--- src/rtl/swish_tile_ctrl.sv ---
// rtl/swish_tile_ctrl.sv - tile sequencer streaming activations through the swish unit
// Reads, swish and writes overlap; a 3-entry result buffer absorbs write backpressure.
module swish_tile_ctrl #(
   parameter int WIDTH  = 8,
   parameter int ADDR_W = 10
) (
   input  logic              clk,
   input  logic              rst_n,
   input  logic              start,
   input  logic [ADDR_W-1:0] base_rd_addr,
   input  logic [ADDR_W-1:0] base_wr_addr,
   input  logic [ADDR_W-1:0] len,
   output logic              busy,
   output logic              done,
   output logic              rd_en,
   output logic [ADDR_W-1:0] rd_addr,
   input  logic [WIDTH-1:0]  rd_data,
   output logic [WIDTH-1:0]  sw_x,
   input  logic [WIDTH-1:0]  sw_y,
   output logic              wr_en,
   output logic [ADDR_W-1:0] wr_addr,
   output logic [WIDTH-1:0]  wr_data,
   input  logic              wr_ready
);

   typedef enum logic [1:0] {IDLE, RUN, DRAIN, DONE} state_t;

   state_t            state, state_nx;
   logic [ADDR_W-1:0] base_rd, base_wr, len_q;
   logic [ADDR_W-1:0] rd_cnt, wr_cnt;
   logic              rf;
   logic [WIDTH-1:0]  fifo [0:2];
   logic [1:0]        wptr, rptr, occ;
   logic [2:0]        inflight;
   logic              accept, push, pop, last_rd, last_wr;

   // inflight counts buffered results plus the one arriving this cycle
   assign inflight = {1'b0, occ} + {2'b0, rf};
   assign accept   = (state == IDLE) && start;
   assign push     = rf;
   assign pop      = wr_en && wr_ready;
   assign last_rd  = rd_en && (rd_cnt == len_q - 1'b1);
   assign last_wr  = pop && (wr_cnt == len_q - 1'b1);

   assign sw_x    = rd_data;
   assign rd_addr = base_rd + rd_cnt;
   assign wr_addr = base_wr + wr_cnt;
   assign wr_data = fifo[rptr];

   always_ff @(posedge clk or negedge rst_n) begin
      if (!rst_n) state <= IDLE;
      else        state <= state_nx;
   end

   always_comb begin
      state_nx = state;
      case (state)
         IDLE:    if (start) state_nx = (len == '0) ? DONE : RUN;
         RUN:     if (last_rd) state_nx = DRAIN;
         DRAIN:   if (last_wr) state_nx = DONE;
         DONE:    state_nx = IDLE;
         default: state_nx = IDLE;
      endcase
   end

   always_comb begin
      busy  = (state != IDLE);
      done  = (state == DONE);
      rd_en = (state == RUN) && (inflight < 3'd3);
      wr_en = (occ != 2'd0);
   end

   always_ff @(posedge clk or negedge rst_n) begin
      if (!rst_n) begin
         base_rd <= '0;
         base_wr <= '0;
         len_q   <= '0;
         rd_cnt  <= '0;
         wr_cnt  <= '0;
         rf      <= 1'b0;
      end else begin
         rf <= rd_en;
         if (accept) begin
            base_rd <= base_rd_addr;
            base_wr <= base_wr_addr;
            len_q   <= len;
            rd_cnt  <= '0;
            wr_cnt  <= '0;
         end else begin
            if (rd_en) rd_cnt <= rd_cnt + 1'b1;
            if (pop)   wr_cnt <= wr_cnt + 1'b1;
         end
      end
   end

   always_ff @(posedge clk or negedge rst_n) begin
      if (!rst_n) begin
         for (int i = 0; i < 3; i++) fifo[i] <= '0;
         wptr <= 2'd0;
         rptr <= 2'd0;
         occ  <= 2'd0;
      end else begin
         if (push) begin
            fifo[wptr] <= sw_y;
            wptr       <= (wptr == 2'd2) ? 2'd0 : wptr + 2'd1;
         end
         if (pop) rptr <= (rptr == 2'd2) ? 2'd0 : rptr + 2'd1;
         case ({push, pop})
            2'b10:   occ <= occ + 2'd1;
            2'b01:   occ <= occ - 2'd1;
            default: occ <= occ;
         endcase
      end
   end

endmodule

--- config.mk ---
export PLATFORM = ihp-sg13g2
export DESIGN_NAME = swish_tile_ctrl
export DESIGN_NICKNAME = d
export VERILOG_FILES = /design/src/rtl/swish_tile_ctrl.sv
export SDC_FILE = /design/constraint.sdc
export NUM_CORES = 1
export LEC_CHECK = 0
export BUFFER_PORTS_ARGS = -buffer_cell sg13g2_buf_2
export CAP_MARGIN = 20
export CORE_MARGIN = 24
export CORE_UTILIZATION = 52
export CTS_BUF_LIST = sg13g2_buf_16
export CTS_CLUSTER_DIAMETER = 60
export DETAILED_ROUTE_END_ITERATION = 10
export MAX_ROUTING_LAYER = Metal4
export PLACE_DENSITY = 0.83
export SETUP_SLACK_MARGIN = 0.2
export SYNTH_ARGS = -nofsm -noshare
export SYNTH_HDL_FRONTEND = slang
export SYNTH_SLANG_ARGS = --single-unit
--- constraint.sdc ---
create_clock -name clk -period 1.38 [get_ports clk]
set_input_delay 0.069 -clock clk [delete_from_list [all_inputs] [get_ports clk]]
set_output_delay 0.069 -clock clk [all_outputs]
set_load 0.01 [all_outputs]
# Word level (Yosys, flattened, before mapping)
# Cells that the tools add are included.
# W data, S select, Z words.
[classes]
addsub = 10
n_reduce_logical = 14
eq_ne = 12
order_cmp = 4
n_mux = 18
n_bitwise = 2
[ops]
columns = ["operator", "count"]
rows = [
  ["$mux W10", 4],
  ["$bwmux W24", 1],
  ["$mux W8", 3],
  ["$add A10 B1 Y10 const B", 2],
  ["$add A10 B10 Y10", 2],
  ["$eq A10 B10 Y1", 2],
  ["$bmux W8 S2", 1],
  ["$demux W8 S2", 1],
  ["$mux W2", 6],
  ["$eq A2 B2 Y1 const B", 5],
  ["$logic_not A10 Y1", 1],
  ["$reduce_bool A2 Y1", 5],
  ["$sub A10 B1 Y10 const B", 1],
  ["$pmux W2 S4", 1],
  ["$add A2 B1 Y2 const B", 3],
  ["$ge A3 B3 Y1 const B", 2],
  ["$logic_and A1 B1 Y1", 6],
  ["$ne A2 B2 Y1 const B", 3],
  ["$not A2 Y3", 2],
  ["$eq A2 B1 Y1 const B", 2],
  ["$pmux W2 S2", 1],
  ["$add A2 B1 Y3", 1],
  ["$lt A3 B1 Y1 const B", 1],
  ["$lt A3 B2 Y1 const B", 1],
  ["other kinds (3)", 3],
]
[word_totals]
output_inout_bits = 40
input_bits = 50
ff_bits = 83

# Depth between registers and ports, before layout
# Gate-level depths: netlist of run 1.
[depth]
ltp_word = 6
mapped_depth = 10
mapped_depth_nobuf = 7

# Least setup slack after synthesis of run 1
# No wires, ideal clock.
[synth_timing]
kind = "register to register"
startpoint = "register len_q[0]"
endpoint = "register state[1]"
synth_period_minus_slack_ns = 1.438
t_required_ns = 1.264
setup_slack_ns = -0.058
path_stages_with_launch = 9
arrival_ns = 1.322
cell_sequence = "dfrbpq_1 > buf_16 > or4_2 > nor4_2 > and2_1 > mux2_1 > a22oi_1 > nor4_2 > or2_1"
[synth_via]
elab_chain_cells = 5
word_cells_on_any_way = 8
classes_between = "add/sub (1); eq/ne (4); reduce/logical (3)"
[synth_rtl]
columns = ["element", "line_no", "text"]
rows = [
  ["start: declaration", "29", "logic [ADDR_W-1:0] base_rd, base_wr, len_q;"],
  ["start signal: assignment", "86", "len_q <= len;"],
  ["$sub A10 B1 Y10 *", "42, 43", ""],
  ["$eq A10 B10 Y1, on equally long branches", "43, 42", ""],
  ["$logic_and A1 B1 Y1, on equally long branches", "43, 42", ""],
  ["$ne A2 B2 Y1 (no line)", "n/a", ""],
  ["$reduce_and A3 Y1 (no line) *", "n/a", ""],
  ["end signal: assignment", "52", "else state <= state_nx;"],
  ["end: declaration", "28", "state_t state, state_nx;"],
]
# Mark *: on every way between the ends. The rest lies on a longest branch, timed or not.
# A chain may end at the register's enable or synchronous reset.

# Worst setup path after layout of run 1
[layout_timing]
startpoint = "register rd_cnt[2]"
endpoint = "output port rd_addr[9]"
[layout_via]
elab_chain_cells = 1
[layout_rtl]
columns = ["element", "line_no", "text"]
rows = [
  ["start: declaration", "30", "logic [ADDR_W-1:0] rd_cnt, wr_cnt;"],
  ["start signal: assignment", "90", "if (rd_en) rd_cnt <= rd_cnt + 1'b1;"],
  ["$add A10 B10 Y10", "46", "assign rd_addr = base_rd + rd_cnt;"],
  ["end: declaration", "16", "output logic [ADDR_W-1:0] rd_addr,"],
]
# Every way passes these cells.

==> results of run 1 <==
[critical path, delay by kind of cell, from the launching register on]
kind,cells,cell delay (ns)
AO/OA/AOI/OAI,3,0.25
flip-flops,1,0.21
buffers and inverters,3,0.31
AND/OR/NAND/NOR,4,0.43
[cells in the mapped netlist (all sizes together)]
library cell	number	area (µm²)
a21o	9	114
a21oi	24	218
a221oi	3	43.5
a22oi	5	54.2
and2	8	72.6
and3	5	63.5
and4	2	29.0
buf	48	415
dfrbpq	83	4070
inv	11	59.9
mux2	52	947
nand2	28	203
nand2b	12	109
nand3	16	145
nand3b	2	25.4
nand4	4	43.5
nor2	39	283
nor2b	15	140
nor3	12	109
nor4	11	142
o21ai	29	263
or2	11	99.8
or3	2	25.4
or4	1	16.3
xnor2	54	784
xor2	27	392
[cell families after synthesis]
kind of cell	Yosys count	share of synthesized area
mux	52	0.107
compound gates	70	0.0782
simple gates	168	0.170
flops	83	0.459
buf+inv	59	0.0536
xor+xnor	81	0.133
[sequential cells by signal, summed over array words and instances, names as in the netlist]
register / count
base_rd: 10
base_wr: 10
fifo: 24
len_q: 10
occ: 2
push: 1
rd_cnt: 10
rptr: 2
state: 2
wptr: 2
wr_cnt: 10
[routing by layer]
| layer | vias to the layer above | wire [µm] |
|---|---|---|
| Metal4 | 0 | 663 |
| Metal3 | 120 | 7780 |
| Metal1 | 2130 | - |
| Metal2 | 1891 | 9740 |
| Metal5 | - | 0 |
[final timing paths]
path                                    to  slack (ns)  cells past startpoint
max in group asynchronous       base_wr[2]        0.78                      3
worst max register to register    state[0]       -0.06                      8
worst min-delay path            base_wr[8]        0.04                      2
worst max-delay path            rd_addr[9]       -0.09                     10
worst min register to register    fifo[19]        0.32                      1
min in group asynchronous       base_rd[7]        0.07                      1
[what timing repair did]
action	CTS	global route
resized for setup	45	29
setup buffers	55	14
pin swaps	32	12
endpoints found under the setup margin	64	48
endpoints found under the hold margin	1	0
cloned	0	0
hold buffers	1	0
[metrics by stage]
step	setup TNS, ns	hold slack (ns)	instance area (µm²)	cells	utilization
4_1_cts	-0.570	0.00372	11000	677	0.676
5_1_grt	-2.05	0.00562	11200	691	0.689
2_1_floorplan	0	0.165	8910	513	-
3_3_place_gp	0	0.138	9530	591	0.587
3_5_place_dp	-0.165	0.138	9530	591	0.587
6_report	-0.623	0.0433	11200	691	0.689
[cell type report]
type / instances / area (µm²)
clock buffer: 17 / 771
clock inverter: 13 / 70.8
fill: 723 / 5050
inverter: 11 / 59.9
multi-input combinational: 371 / 4490
sequential: 83 / 4100
timing repair buffer: 196 / 1680
[report_power, final]
group          total [mW]  internal [mW]  switching, mW
registers            5.40           4.78          0.620
clock network        2.60           1.80          0.795
logic                5.38           2.84           2.54
total                13.4           9.43           3.96
==> results by group, run 1 <==
Hold path
  • Hold_sp: base_wr_addr[8]
  • Worst Hold Class: primary input to register

Power
  • Pleak: ~410 nW
  • Peak VDD IR: around 14 mV
  • Design Power: 13.4 mW
  • PwrDens: 1200 mW/mm²

Routing
  • Pre-antenna DRT Iters: 5
  • Detail Route Antenna Nets: 0
  • DR iter-0 viols: approximately 260
  • Post-Route WL: 18200 µm
  • Via density: approximately 6.0
  • DRC errors left: 0
  • Routed vias: 4141
  • Wire per inst: 26.3 µm

Floorplan
  • Die Span X: 179 µm
  • Core area: approximately 0.016 mm²
  • # IOs: 90
  • Die Y: roughly 180 µm
  • Taps Inserted: 0
  • Number of placement rows: 33
  • Initial cell density of the core: 0.546
  • Die footprint: ~0.032 mm²

Synthesis
  • Synth Register Bits: 83
  • Yosys cell types: 32
  • Seq/Total Area, Yosys: 0.459
  • Mapped Area: ~0.009 mm²
  • Syn_area_per_cell: ~17 µm²
  • Syn. warnings: 1
  • Synthesized net count: between 500 and 600
  • Gate Count Post-Synth: roughly 510

Timing
  • Final setup margin: -0.0903 ns
  • Tcrit/Tclk final: 1.07
  • Final Setup Violations: 11
  • Max Slew Vio Count: 0
  • Slew @ Worst Pin: between 0.2 and 0.3 ns
  • Max Freq: a little under 0.7 GHz
  • Rel. slew slack: 0.884
  • RSZ-0062 raised after global routing: true
  • Final min period: ~1.5 ns
  • Final hold vios: 0
  • Max-fanout violation count: 1
  • Worst Clk Skew: between 0.006 and 0.007 ns

Worst setup path
  • CP arrival: roughly 1.4 ns
  • Most common cell on crit path: buf_2
  • Crit-path max FO: 5
  • Worst Path Required: between 1 and 1.5 ns
  • Worst setup startpoint: rd_cnt[2]
  • Startpoint Class: register
  • Max incr delay on CP: 0.21 ns
  • Worst r2r src: len_q[1]
  • CP Class: register to primary output
  • Slowest CP cell: dfrbpq_2
  • Crit path cell chain: nor2_1 > nor4_2 > a21o_1 > a221oi_1 > buf_2 > buf_2 > nor2_2 > a21oi_2 > nor4_2 > buf_2
  • CP endpoint kind: primary output

Global routing
  • GRT Metal3 Usage: 0.118
  • Gr busiest metal: Metal2
  • Total gr overflow: 0
  • Antenna violations before repair: 0
  • Largest net degree at the start of global routing: 17
  • Overall routing resource usage: 0.107
  • Global Route Metal2 Usage: 0.200
  • First-pass GRT wire length: between 20000 and 30000 µm
  • Number of global-route vias before repair: about 4200
  • Metal4 global-route usage: 0.00114

Run
  • Max-Cap Viols: 0

Clocking
  • Clock Sinks: just over 80
  • CTS Buf Count: 17
  • Worst-path clk slew: 0.02 ns
  • Worst-skew pair later-pin latency: between 0.2 and 0.25 ns
  • H-tree depth: 4
  • CTS Root Cell: buf_16
  • Clk buf depth: 2
  • CTS tree: done

Place
  • Setup WS pre-CTS: -0.0811 ns
  • HPWL Detailed: between 10000 and 15000 µm
  • Gp weighted congestion: 0.634
  • IO buf count: 73

Cells and area
  • Antenna Cells: 0
  • Highest-count cells in the layout ignoring fill and taps: 96 x buf_2, 93 x buf_1, 62 x dfrbpq_1
  • P&R area growth vs syn: 26.1%
  • Commonest non-fill, non-tap cell in the layout: buf_2
  • Share of layout cells above drive strength 1: 0.259
  • Layout net count: 730

Outcome
  • Failing checks: fanout limit, setup timing
  • Status: finished, violations left
(Power assumes the default switching activity.)
==> run 2, diff against run 1 <==
==> constraint.sdc (replaced) <==
create_clock -name clk -period 1.38 [get_ports clk]
set_input_delay 0 -clock clk [delete_from_list [all_inputs] [get_ports clk]]
set_output_delay 0 -clock clk [all_outputs]
set_load 0.01 [all_outputs]
==> run 2 against run 1 <==
The flow still finishes with violations (fanout limit, setup timing). Worst hold slack got worse by 0.043 ns. Non-clock buffer count rose by 31. Setup slack improved by 0.042 ns. Die area is the same.
==> results by group, run 2 (synthesis results as in run 1) <==
Global routing
  • Global Route Metal2 Usage: 0.197 (-0.00314)
  • GRT Metal3 Usage: 0.122 (+0.00475)
  • Overall routing resource usage: 0.109 (+0.00160)
  • Number of global-route vias before repair: 4443 (+5.9%)
  • Largest net degree at the start of global routing: 17 (unchanged)
  • First-pass GRT wire length: 28600 µm (+2.2%)
  • Gr busiest metal: Metal2
  • Total gr overflow: 0 (unchanged)
  • Antenna violations before repair: 0 (unchanged)
  • Metal4 global-route usage: 0.00343 (+0.00228)

Floorplan
  • # IOs: 90 (unchanged)
  • Core area: 0.0162 mm² (unchanged)
  • Initial cell density of the core: 0.546 (unchanged)
  • Taps Inserted: 0 (unchanged)
  • Die footprint: 0.0319 mm² (unchanged)
  • Die Span X: 179 µm (unchanged)
  • Die Y: 179 µm (unchanged)
  • Number of placement rows: 33 (unchanged)

Cells and area
  • Commonest non-fill, non-tap cell in the layout: buf_2
  • Post-Route Utilization: 0.720 (+0.0316)
  • FF/Latch Area: 0.00410 mm² (unchanged)
  • Antenna Cells: 0 (unchanged)
  • Share of layout cells above drive strength 1: 0.241 (-0.0180)
  • Largest register FFs: 24 (unchanged)
  • Layout fillers: 662 (-8.4%)
  • Highest-count cells in the layout ignoring fill and taps: 96 x buf_2, 91 x buf_1, 62 x dfrbpq_1
  • Final non-filler cell area: 0.0117 mm² (+4.6%)
  • P&R area growth vs syn: 31.9%
  • Layout net count: 761 (+4.2%)
  • Area of the multi-input gates: 0.00447 mm² (-0.48%)
  • Post-route insts no fill: 722 (+4.5%)
  • Top reg by flops: fifo

Routing
  • Via density: 5.98 (-0.16%)
  • DRC errors left: 0 (unchanged)
  • Wire per inst: 25.8 µm (-2.1%)
  • Detail Route Antenna Nets: 0 (unchanged)
  • Routed vias: 4320 (+4.3%)
  • Pre-antenna DRT Iters: 5 (unchanged)
  • DR iter-0 viols: 283 (+11%)
  • Post-Route WL: 18600 µm (+2.3%)

Run
  • Max-Cap Viols: 0 (unchanged)

Clocking
  • H-tree depth: 4 (unchanged)
  • Worst-path clk slew: 0.02 ns (about the same)
  • CTS tree: done
  • Clk buf depth: 2 (unchanged)
  • Clock Sinks: 83 (unchanged)
  • CTS Buf Count: 17 (unchanged)
  • Worst-skew pair later-pin latency: 0.22 ns (about the same)
  • CTS Root Cell: buf_16

Worst setup path
  • Worst Path Required: 1.38 ns (+0.07 ns)
  • Slowest CP cell: dfrbpq_2
  • Startpoint Class: register
  • CP Class: register to primary output
  • CP endpoint kind: primary output
  • Worst Reg-to-Reg Cells: 8 (unchanged)
  • Max incr delay on CP: 0.19 ns (-0.02 ns)
  • CP arrival: 1.43 ns (+0.03 ns)
  • Crit path cell chain: a22oi_1 > buf_1 > buf_1 > buf_1 > buf_1 > buf_1 > buf_1 > buf_1 > buf_1 > buf_1 > nor2_2 > xnor2_1 > buf_2
  • Most common cell on crit path: buf_1
  • Crit-path max FO: 4 (-1)

Place
  • IO buf count: 73 (unchanged)
  • Post-Place Cells: 595 (+0.68%)
  • Gp weighted congestion: 0.644 (+1.5%)
  • HPWL Detailed: 12900 µm (+3.4%)
  • Setup WS pre-CTS: -0.0529 ns (+0.0282 ns)
  • DP Area: 0.00956 mm² (+0.30%)

Timing
  • Max Freq: 0.700 GHz (+3.0%)
  • Slew @ Worst Pin: 0.295 ns (+0.00411 ns)
  • Tcrit/Tclk final: 1.03 (-0.0306)
  • Worst Clk Skew: 0.0137 ns (+0.00684 ns)
  • RSZ-0062 raised after global routing: true
  • Final hold vios: 0 (unchanged)
  • Rel. slew slack: 0.882 (-0.00164)
  • Max Slew Vio Count: 0 (unchanged)
  • Final min period: 1.43 ns (-0.0422 ns)
  • Final Setup Violations: 5 (-6)
  • Max-fanout violation count: 1 (unchanged)
  • Final setup margin: -0.0481 ns (+0.0422 ns)

Hold path
  • Worst Hold Class: primary input to primary output
  • Hold Crit Depth: 0 (-2)

Power
  • PwrDens: 1140 mW/mm² (-4.5%)
  • Peak VDD IR: 25.5 mV (+86%)
  • Pleak: 391 nW (-3.7%)

Outcome
  • Status: finished, violations left
  • Failing checks: fanout limit, setup timing
==> run 2: where the power goes <==
part           internal [mW]  switching [mW]  total (mW)
Combinational           2.80            2.54        5.34
Clock                   1.80           0.815        2.62
Sequential              4.78           0.631        5.41
==> run 2: metrics by stage <==
| stage | TNS, ns | hold slack (ns) | total power, mW |
|---|---|---|---|
| final | -0.123 | 0.00000872 | 13.4 |
| after global routing | -0.977 | 0.0000767 | 14.1 |
| after CTS | -0.00114 | 0.0000401 | 13.1 |
| after detailed placement | -0.0816 | 0.0000401 | 9.96 |
| after global placement | 0 | 0.0000401 | 9.72 |
| after floorplan | 0 | 0.0669 | 8.54 |
==> run 2: worst paths after layout <==
kind                            start          to  slack [ns]
min in group asynchronous       rst_n  base_rd[7]        0.05
hold / removal             rd_data[7]     sw_x[7]    0.000009
max in group asynchronous       rst_n   wr_cnt[2]        0.87
hold reg to reg               wptr[0]     wptr[0]        0.31
setup / recovery            wr_cnt[1]  wr_addr[2]       -0.05
setup reg to reg             len_q[2]    state[1]       -0.02
==> run 2: worst max-delay path: cells and delay by family (launching register included) <==
family	cells	cell delay, ns
AND/OR/NAND/NOR	1	0.04
buffers and inverters	10	0.77
flip-flops	1	0.19
XOR/XNOR	1	0.09
AO/OA/AOI/OAI	1	0.12
==> run 2: metal layers <==
layer	vias to the layer above	wire, µm
Metal1	2194	-
Metal2	1973	10000
Metal3	153	7760
Metal4	0	813
Metal5	-	0
==> run 2: final cells by class <==
class / instances / area share
multi-input cells: 371 / 0.382
flip-flops and latches: 83 / 0.351
repair buffers: 227 / 0.189
clock buffers: 17 / 0.0660
clock inverters: 13 / 0.00605
inverters: 11 / 0.00512
==> run 2: repair_timing <==
item,4_1_cts,5_1_grt
setup endpoints to repair,31,36
endpoints found under the hold margin,44,0
pin swaps,32,17
gates resized for setup,44,26
hold buffers,35,0
setup buffers,51,11
==> run 3, diff against run 2 <==
--- a/config.mk
+++ b/config.mk
@@ -8,12 +8,12 @@
 export BUFFER_PORTS_ARGS = -buffer_cell sg13g2_buf_2
 export CAP_MARGIN = 20
 export CORE_MARGIN = 24
-export CORE_UTILIZATION = 52
+export CORE_UTILIZATION = 33
 export CTS_BUF_LIST = sg13g2_buf_16
 export CTS_CLUSTER_DIAMETER = 60
 export DETAILED_ROUTE_END_ITERATION = 10
 export MAX_ROUTING_LAYER = Metal4
-export PLACE_DENSITY = 0.83
+export PLACE_DENSITY_LB_ADDON = 0.12
 export SETUP_SLACK_MARGIN = 0.2
 export SYNTH_ARGS = -nofsm -noshare
 export SYNTH_HDL_FRONTEND = slang
==> run 3 against run 2 <==
The run still ends with fanout limit, setup timing unresolved. Via count shrank 8.6%. Critical path depth is 3 lower. Register-to-register slack hardly changed. Global-route usage shrank 3.5 points. First-iteration DRC count fell by 52%. Sequential share of layout area up 0.30 points. Clock-buffer cell count did not move. Highest routed layer unchanged.
==> results by group, run 3 (synthesis results as in run 1) <==
Worst setup path
  • Crit-path max FO: 4 (unchanged)
  • Slowest CP cell: dfrbpq_2
  • Worst Reg-to-Reg Cells: 8 (unchanged)
  • CP Class: register to primary output
  • Crit path cell chain: a22oi_1 > buf_1 > nor3_2 > a21o_1 > a221oi_1 > buf_2 > o21ai_1 > a21oi_1 > xnor2_1 > buf_2
  • Startpoint Class: register
  • Max incr delay on CP: 0.19 ns (about the same)
  • Most common cell on crit path: buf_2
  • Worst Path Required: 1.38 ns (about the same)
  • CP arrival: 1.41 ns (-0.02 ns)
  • CP endpoint kind: primary output

Outcome
  • Failing checks: fanout limit, setup timing
  • Status: finished, violations left

Timing
  • Max Freq: 0.709 GHz (+1.2%)
  • Final setup margin: -0.0306 ns (+0.0175 ns)
  • Final min period: 1.41 ns (-0.0175 ns)
  • Final hold vios: 0 (unchanged)
  • Max-fanout violation count: 1 (unchanged)
  • Max Slew Vio Count: 0 (unchanged)
  • Rel. slew slack: 0.888 (+0.00595)
  • Tcrit/Tclk final: 1.02 (-0.0127)
  • Worst Clk Skew: 0.00606 ns (-0.00768 ns)
  • Fin Hold WS: 0.00000886 ns (+0.000000139 ns)
  • Final Setup Violations: 6 (+1)
  • Slew @ Worst Pin: 0.280 ns (-0.0149 ns)
  • RSZ-0062 raised after global routing: true

Cells and area
  • Top reg by flops: fifo
  • Post-route insts no fill: 708 (-1.9%)
  • Post-Route Utilization: 0.446 (-0.275)
  • Commonest non-fill, non-tap cell in the layout: buf_2
  • Highest-count cells in the layout ignoring fill and taps: 93 x buf_2, 78 x buf_1, 64 x dfrbpq_1
  • Share of layout cells above drive strength 1: 0.237 (-0.00371)
  • Largest register FFs: 24 (unchanged)
  • P&R area growth vs syn: 30.6%
  • Antenna Cells: 0 (unchanged)
  • Layout net count: 747 (-1.8%)
  • Layout fillers: 1580 (+140%)

Clocking
  • CTS Root Cell: buf_16
  • CTS tree: done
  • CTS Buf Count: 17 (unchanged)
  • Clock Sinks: 83 (unchanged)
  • H-tree depth: 4 (unchanged)
  • Worst-path clk slew: 0.02 ns (about the same)
  • Worst-skew pair later-pin latency: 0.22 ns (about the same)
  • Clk buf depth: 2 (unchanged)

Global routing
  • Overall routing resource usage: 0.0743 (-0.0346)
  • Total gr overflow: 0 (unchanged)
  • First-pass GRT wire length: 27900 µm (-2.7%)
  • Antenna violations before repair: 0 (unchanged)
  • Largest net degree at the start of global routing: 17 (unchanged)
  • Number of global-route vias before repair: 4301 (-3.2%)

Hold path
  • Hold Crit Depth: 0 (unchanged)
  • Worst Hold Class: primary input to primary output

Routing
  • Routed vias: 3948 (-8.6%)
  • Post-Route WL: 17900 µm (-3.6%)
  • Detail Route Antenna Nets: 0 (unchanged)
  • Pre-antenna DRT Iters: 4 (-1)
  • DR iter-0 viols: 137 (-52%)
  • Wire per inst: 25.3 µm (-1.7%)
  • DRC errors left: 0 (unchanged)
  • Via density: 5.58 (-6.8%)

Place
  • HPWL Detailed: 13400 µm (+4.5%)
  • Gp weighted congestion: 0.631 (-2.0%)
  • IO buf count: 73 (unchanged)
  • Post-Place Cells: 603 (+1.3%)

Floorplan
  • # IOs: 90 (unchanged)
  • Taps Inserted: 0 (unchanged)
  • Core area: 0.0260 mm² (+60%)
  • Number of placement rows: 42 (+27%)
  • Die Y: 212 µm (+19%)
  • Die Span X: 212 µm (+19%)
  • Initial cell density of the core: 0.341 (-0.205)
  • Die footprint: 0.0449 mm² (+41%)

Power
  • Sequential fraction of design power: 0.410 (+0.005)
  • Combinational power share: 0.391 (-0.008)
  • P_int: 9.34 mW (-0.52%)
  • Pleak: 979 nW (+150%)
  • Design Power: 13.1 mW (-2.0%)
  • Peak VDD IR: 16.3 mV (-36%)
  • PwrDens: 1130 mW/mm² (-1.1%)
  • Clock power share: 0.200 (+0.004)
  • Switch Pwr: 3.76 mW (-5.5%)
  • Switching share of power: 0.287 (-0.0106)

Run
  • Max-Cap Viols: 0 (unchanged)
==> run 3: cell count changes in the layout (fill, tap and decap cells not counted), sizes merged <==
| cell | previous run | this run |
|---|---|---|
| dlygate4sd3 | 35 | 36 |
| buf | 209 | 194 |
==> run 3: path summary, 6_finish.rpt <==
path | end | slack [ns] | startpoint
min reg2reg | fifo[9] | 0.32 | fifo[9]
min in group asynchronous | base_rd[8] | 0.02 | rst_n
max | rd_addr[8] | -0.03 | rd_cnt[3]
max in group asynchronous | len_q[3] | 0.86 | rst_n
min | sw_x[4] | 0.000009 | rd_data[4]
max reg2reg | state[1] | -0.02 | len_q[0]
==> run 3: area by class of cell <==
| cell class | instances | area (µm²) | area share |
|---|---|---|---|
| Inverter | 11 | 59.9 | 0.00517 |
| Multi-Input combinational cell | 371 | 4460 | 0.386 |
| Timing Repair Buffer | 213 | 2110 | 0.182 |
| Sequential cell | 83 | 4100 | 0.354 |
| Clock inverter | 13 | 70.8 | 0.00611 |
| Clock buffer | 17 | 771 | 0.0666 |
==> run 3: worst max-delay path, delay by kind of cell (launching register included) <==
kind	cells	cell delay [ns]
AND/OR/NAND/NOR	1	0.04
buffers and inverters	3	0.34
AO/OA/AOI/OAI	5	0.52
XOR/XNOR	1	0.11
flip-flops	1	0.19
==> run 3: repair_timing <==
item,4_1_cts,5_1_grt
hold endpoints to repair,52,0
resized for setup,41,25
pin swaps,25,19
hold buffers,36,0
setup buffers,24,15
endpoints found under the setup margin,41,58
==> run 3: power groups by stage <==
stage                     Combinational, mW  Sequential, mW  Clock (mW)
after detailed placement               4.62            5.38           0
after floorplan                        3.46            5.09           0
after global placement                 4.61            5.35           0
final                                  5.12            5.37        2.62
after CTS                              5.00            5.38        2.66
after global routing                   5.67            5.48        2.76
==> run 3: metrics by stage <==
stage / instance area (µm²) / setup slack, ns / setup TNS [ns]
5_1_grt: 11600 / -0.183 / -0.993
3_3_place_gp: 9620 / 0.0185 / 0
4_1_cts: 11400 / -0.0342 / -0.0452
3_5_place_dp: 9620 / -0.00989 / -0.00989
2_1_floorplan: 8900 / 0.00449 / 0
6_report: 11600 / -0.0306 / -0.108
==> run 3: routing by layer <==
metal | vias to the layer above | track usage | wire length (µm)
Metal5 | - | - | 0
Metal4 | 0 | 0.000877 | 182
Metal3 | 37 | 0.0902 | 8020
Metal2 | 1748 | 0.127 | 9730
Metal1 | 2163 | - | -
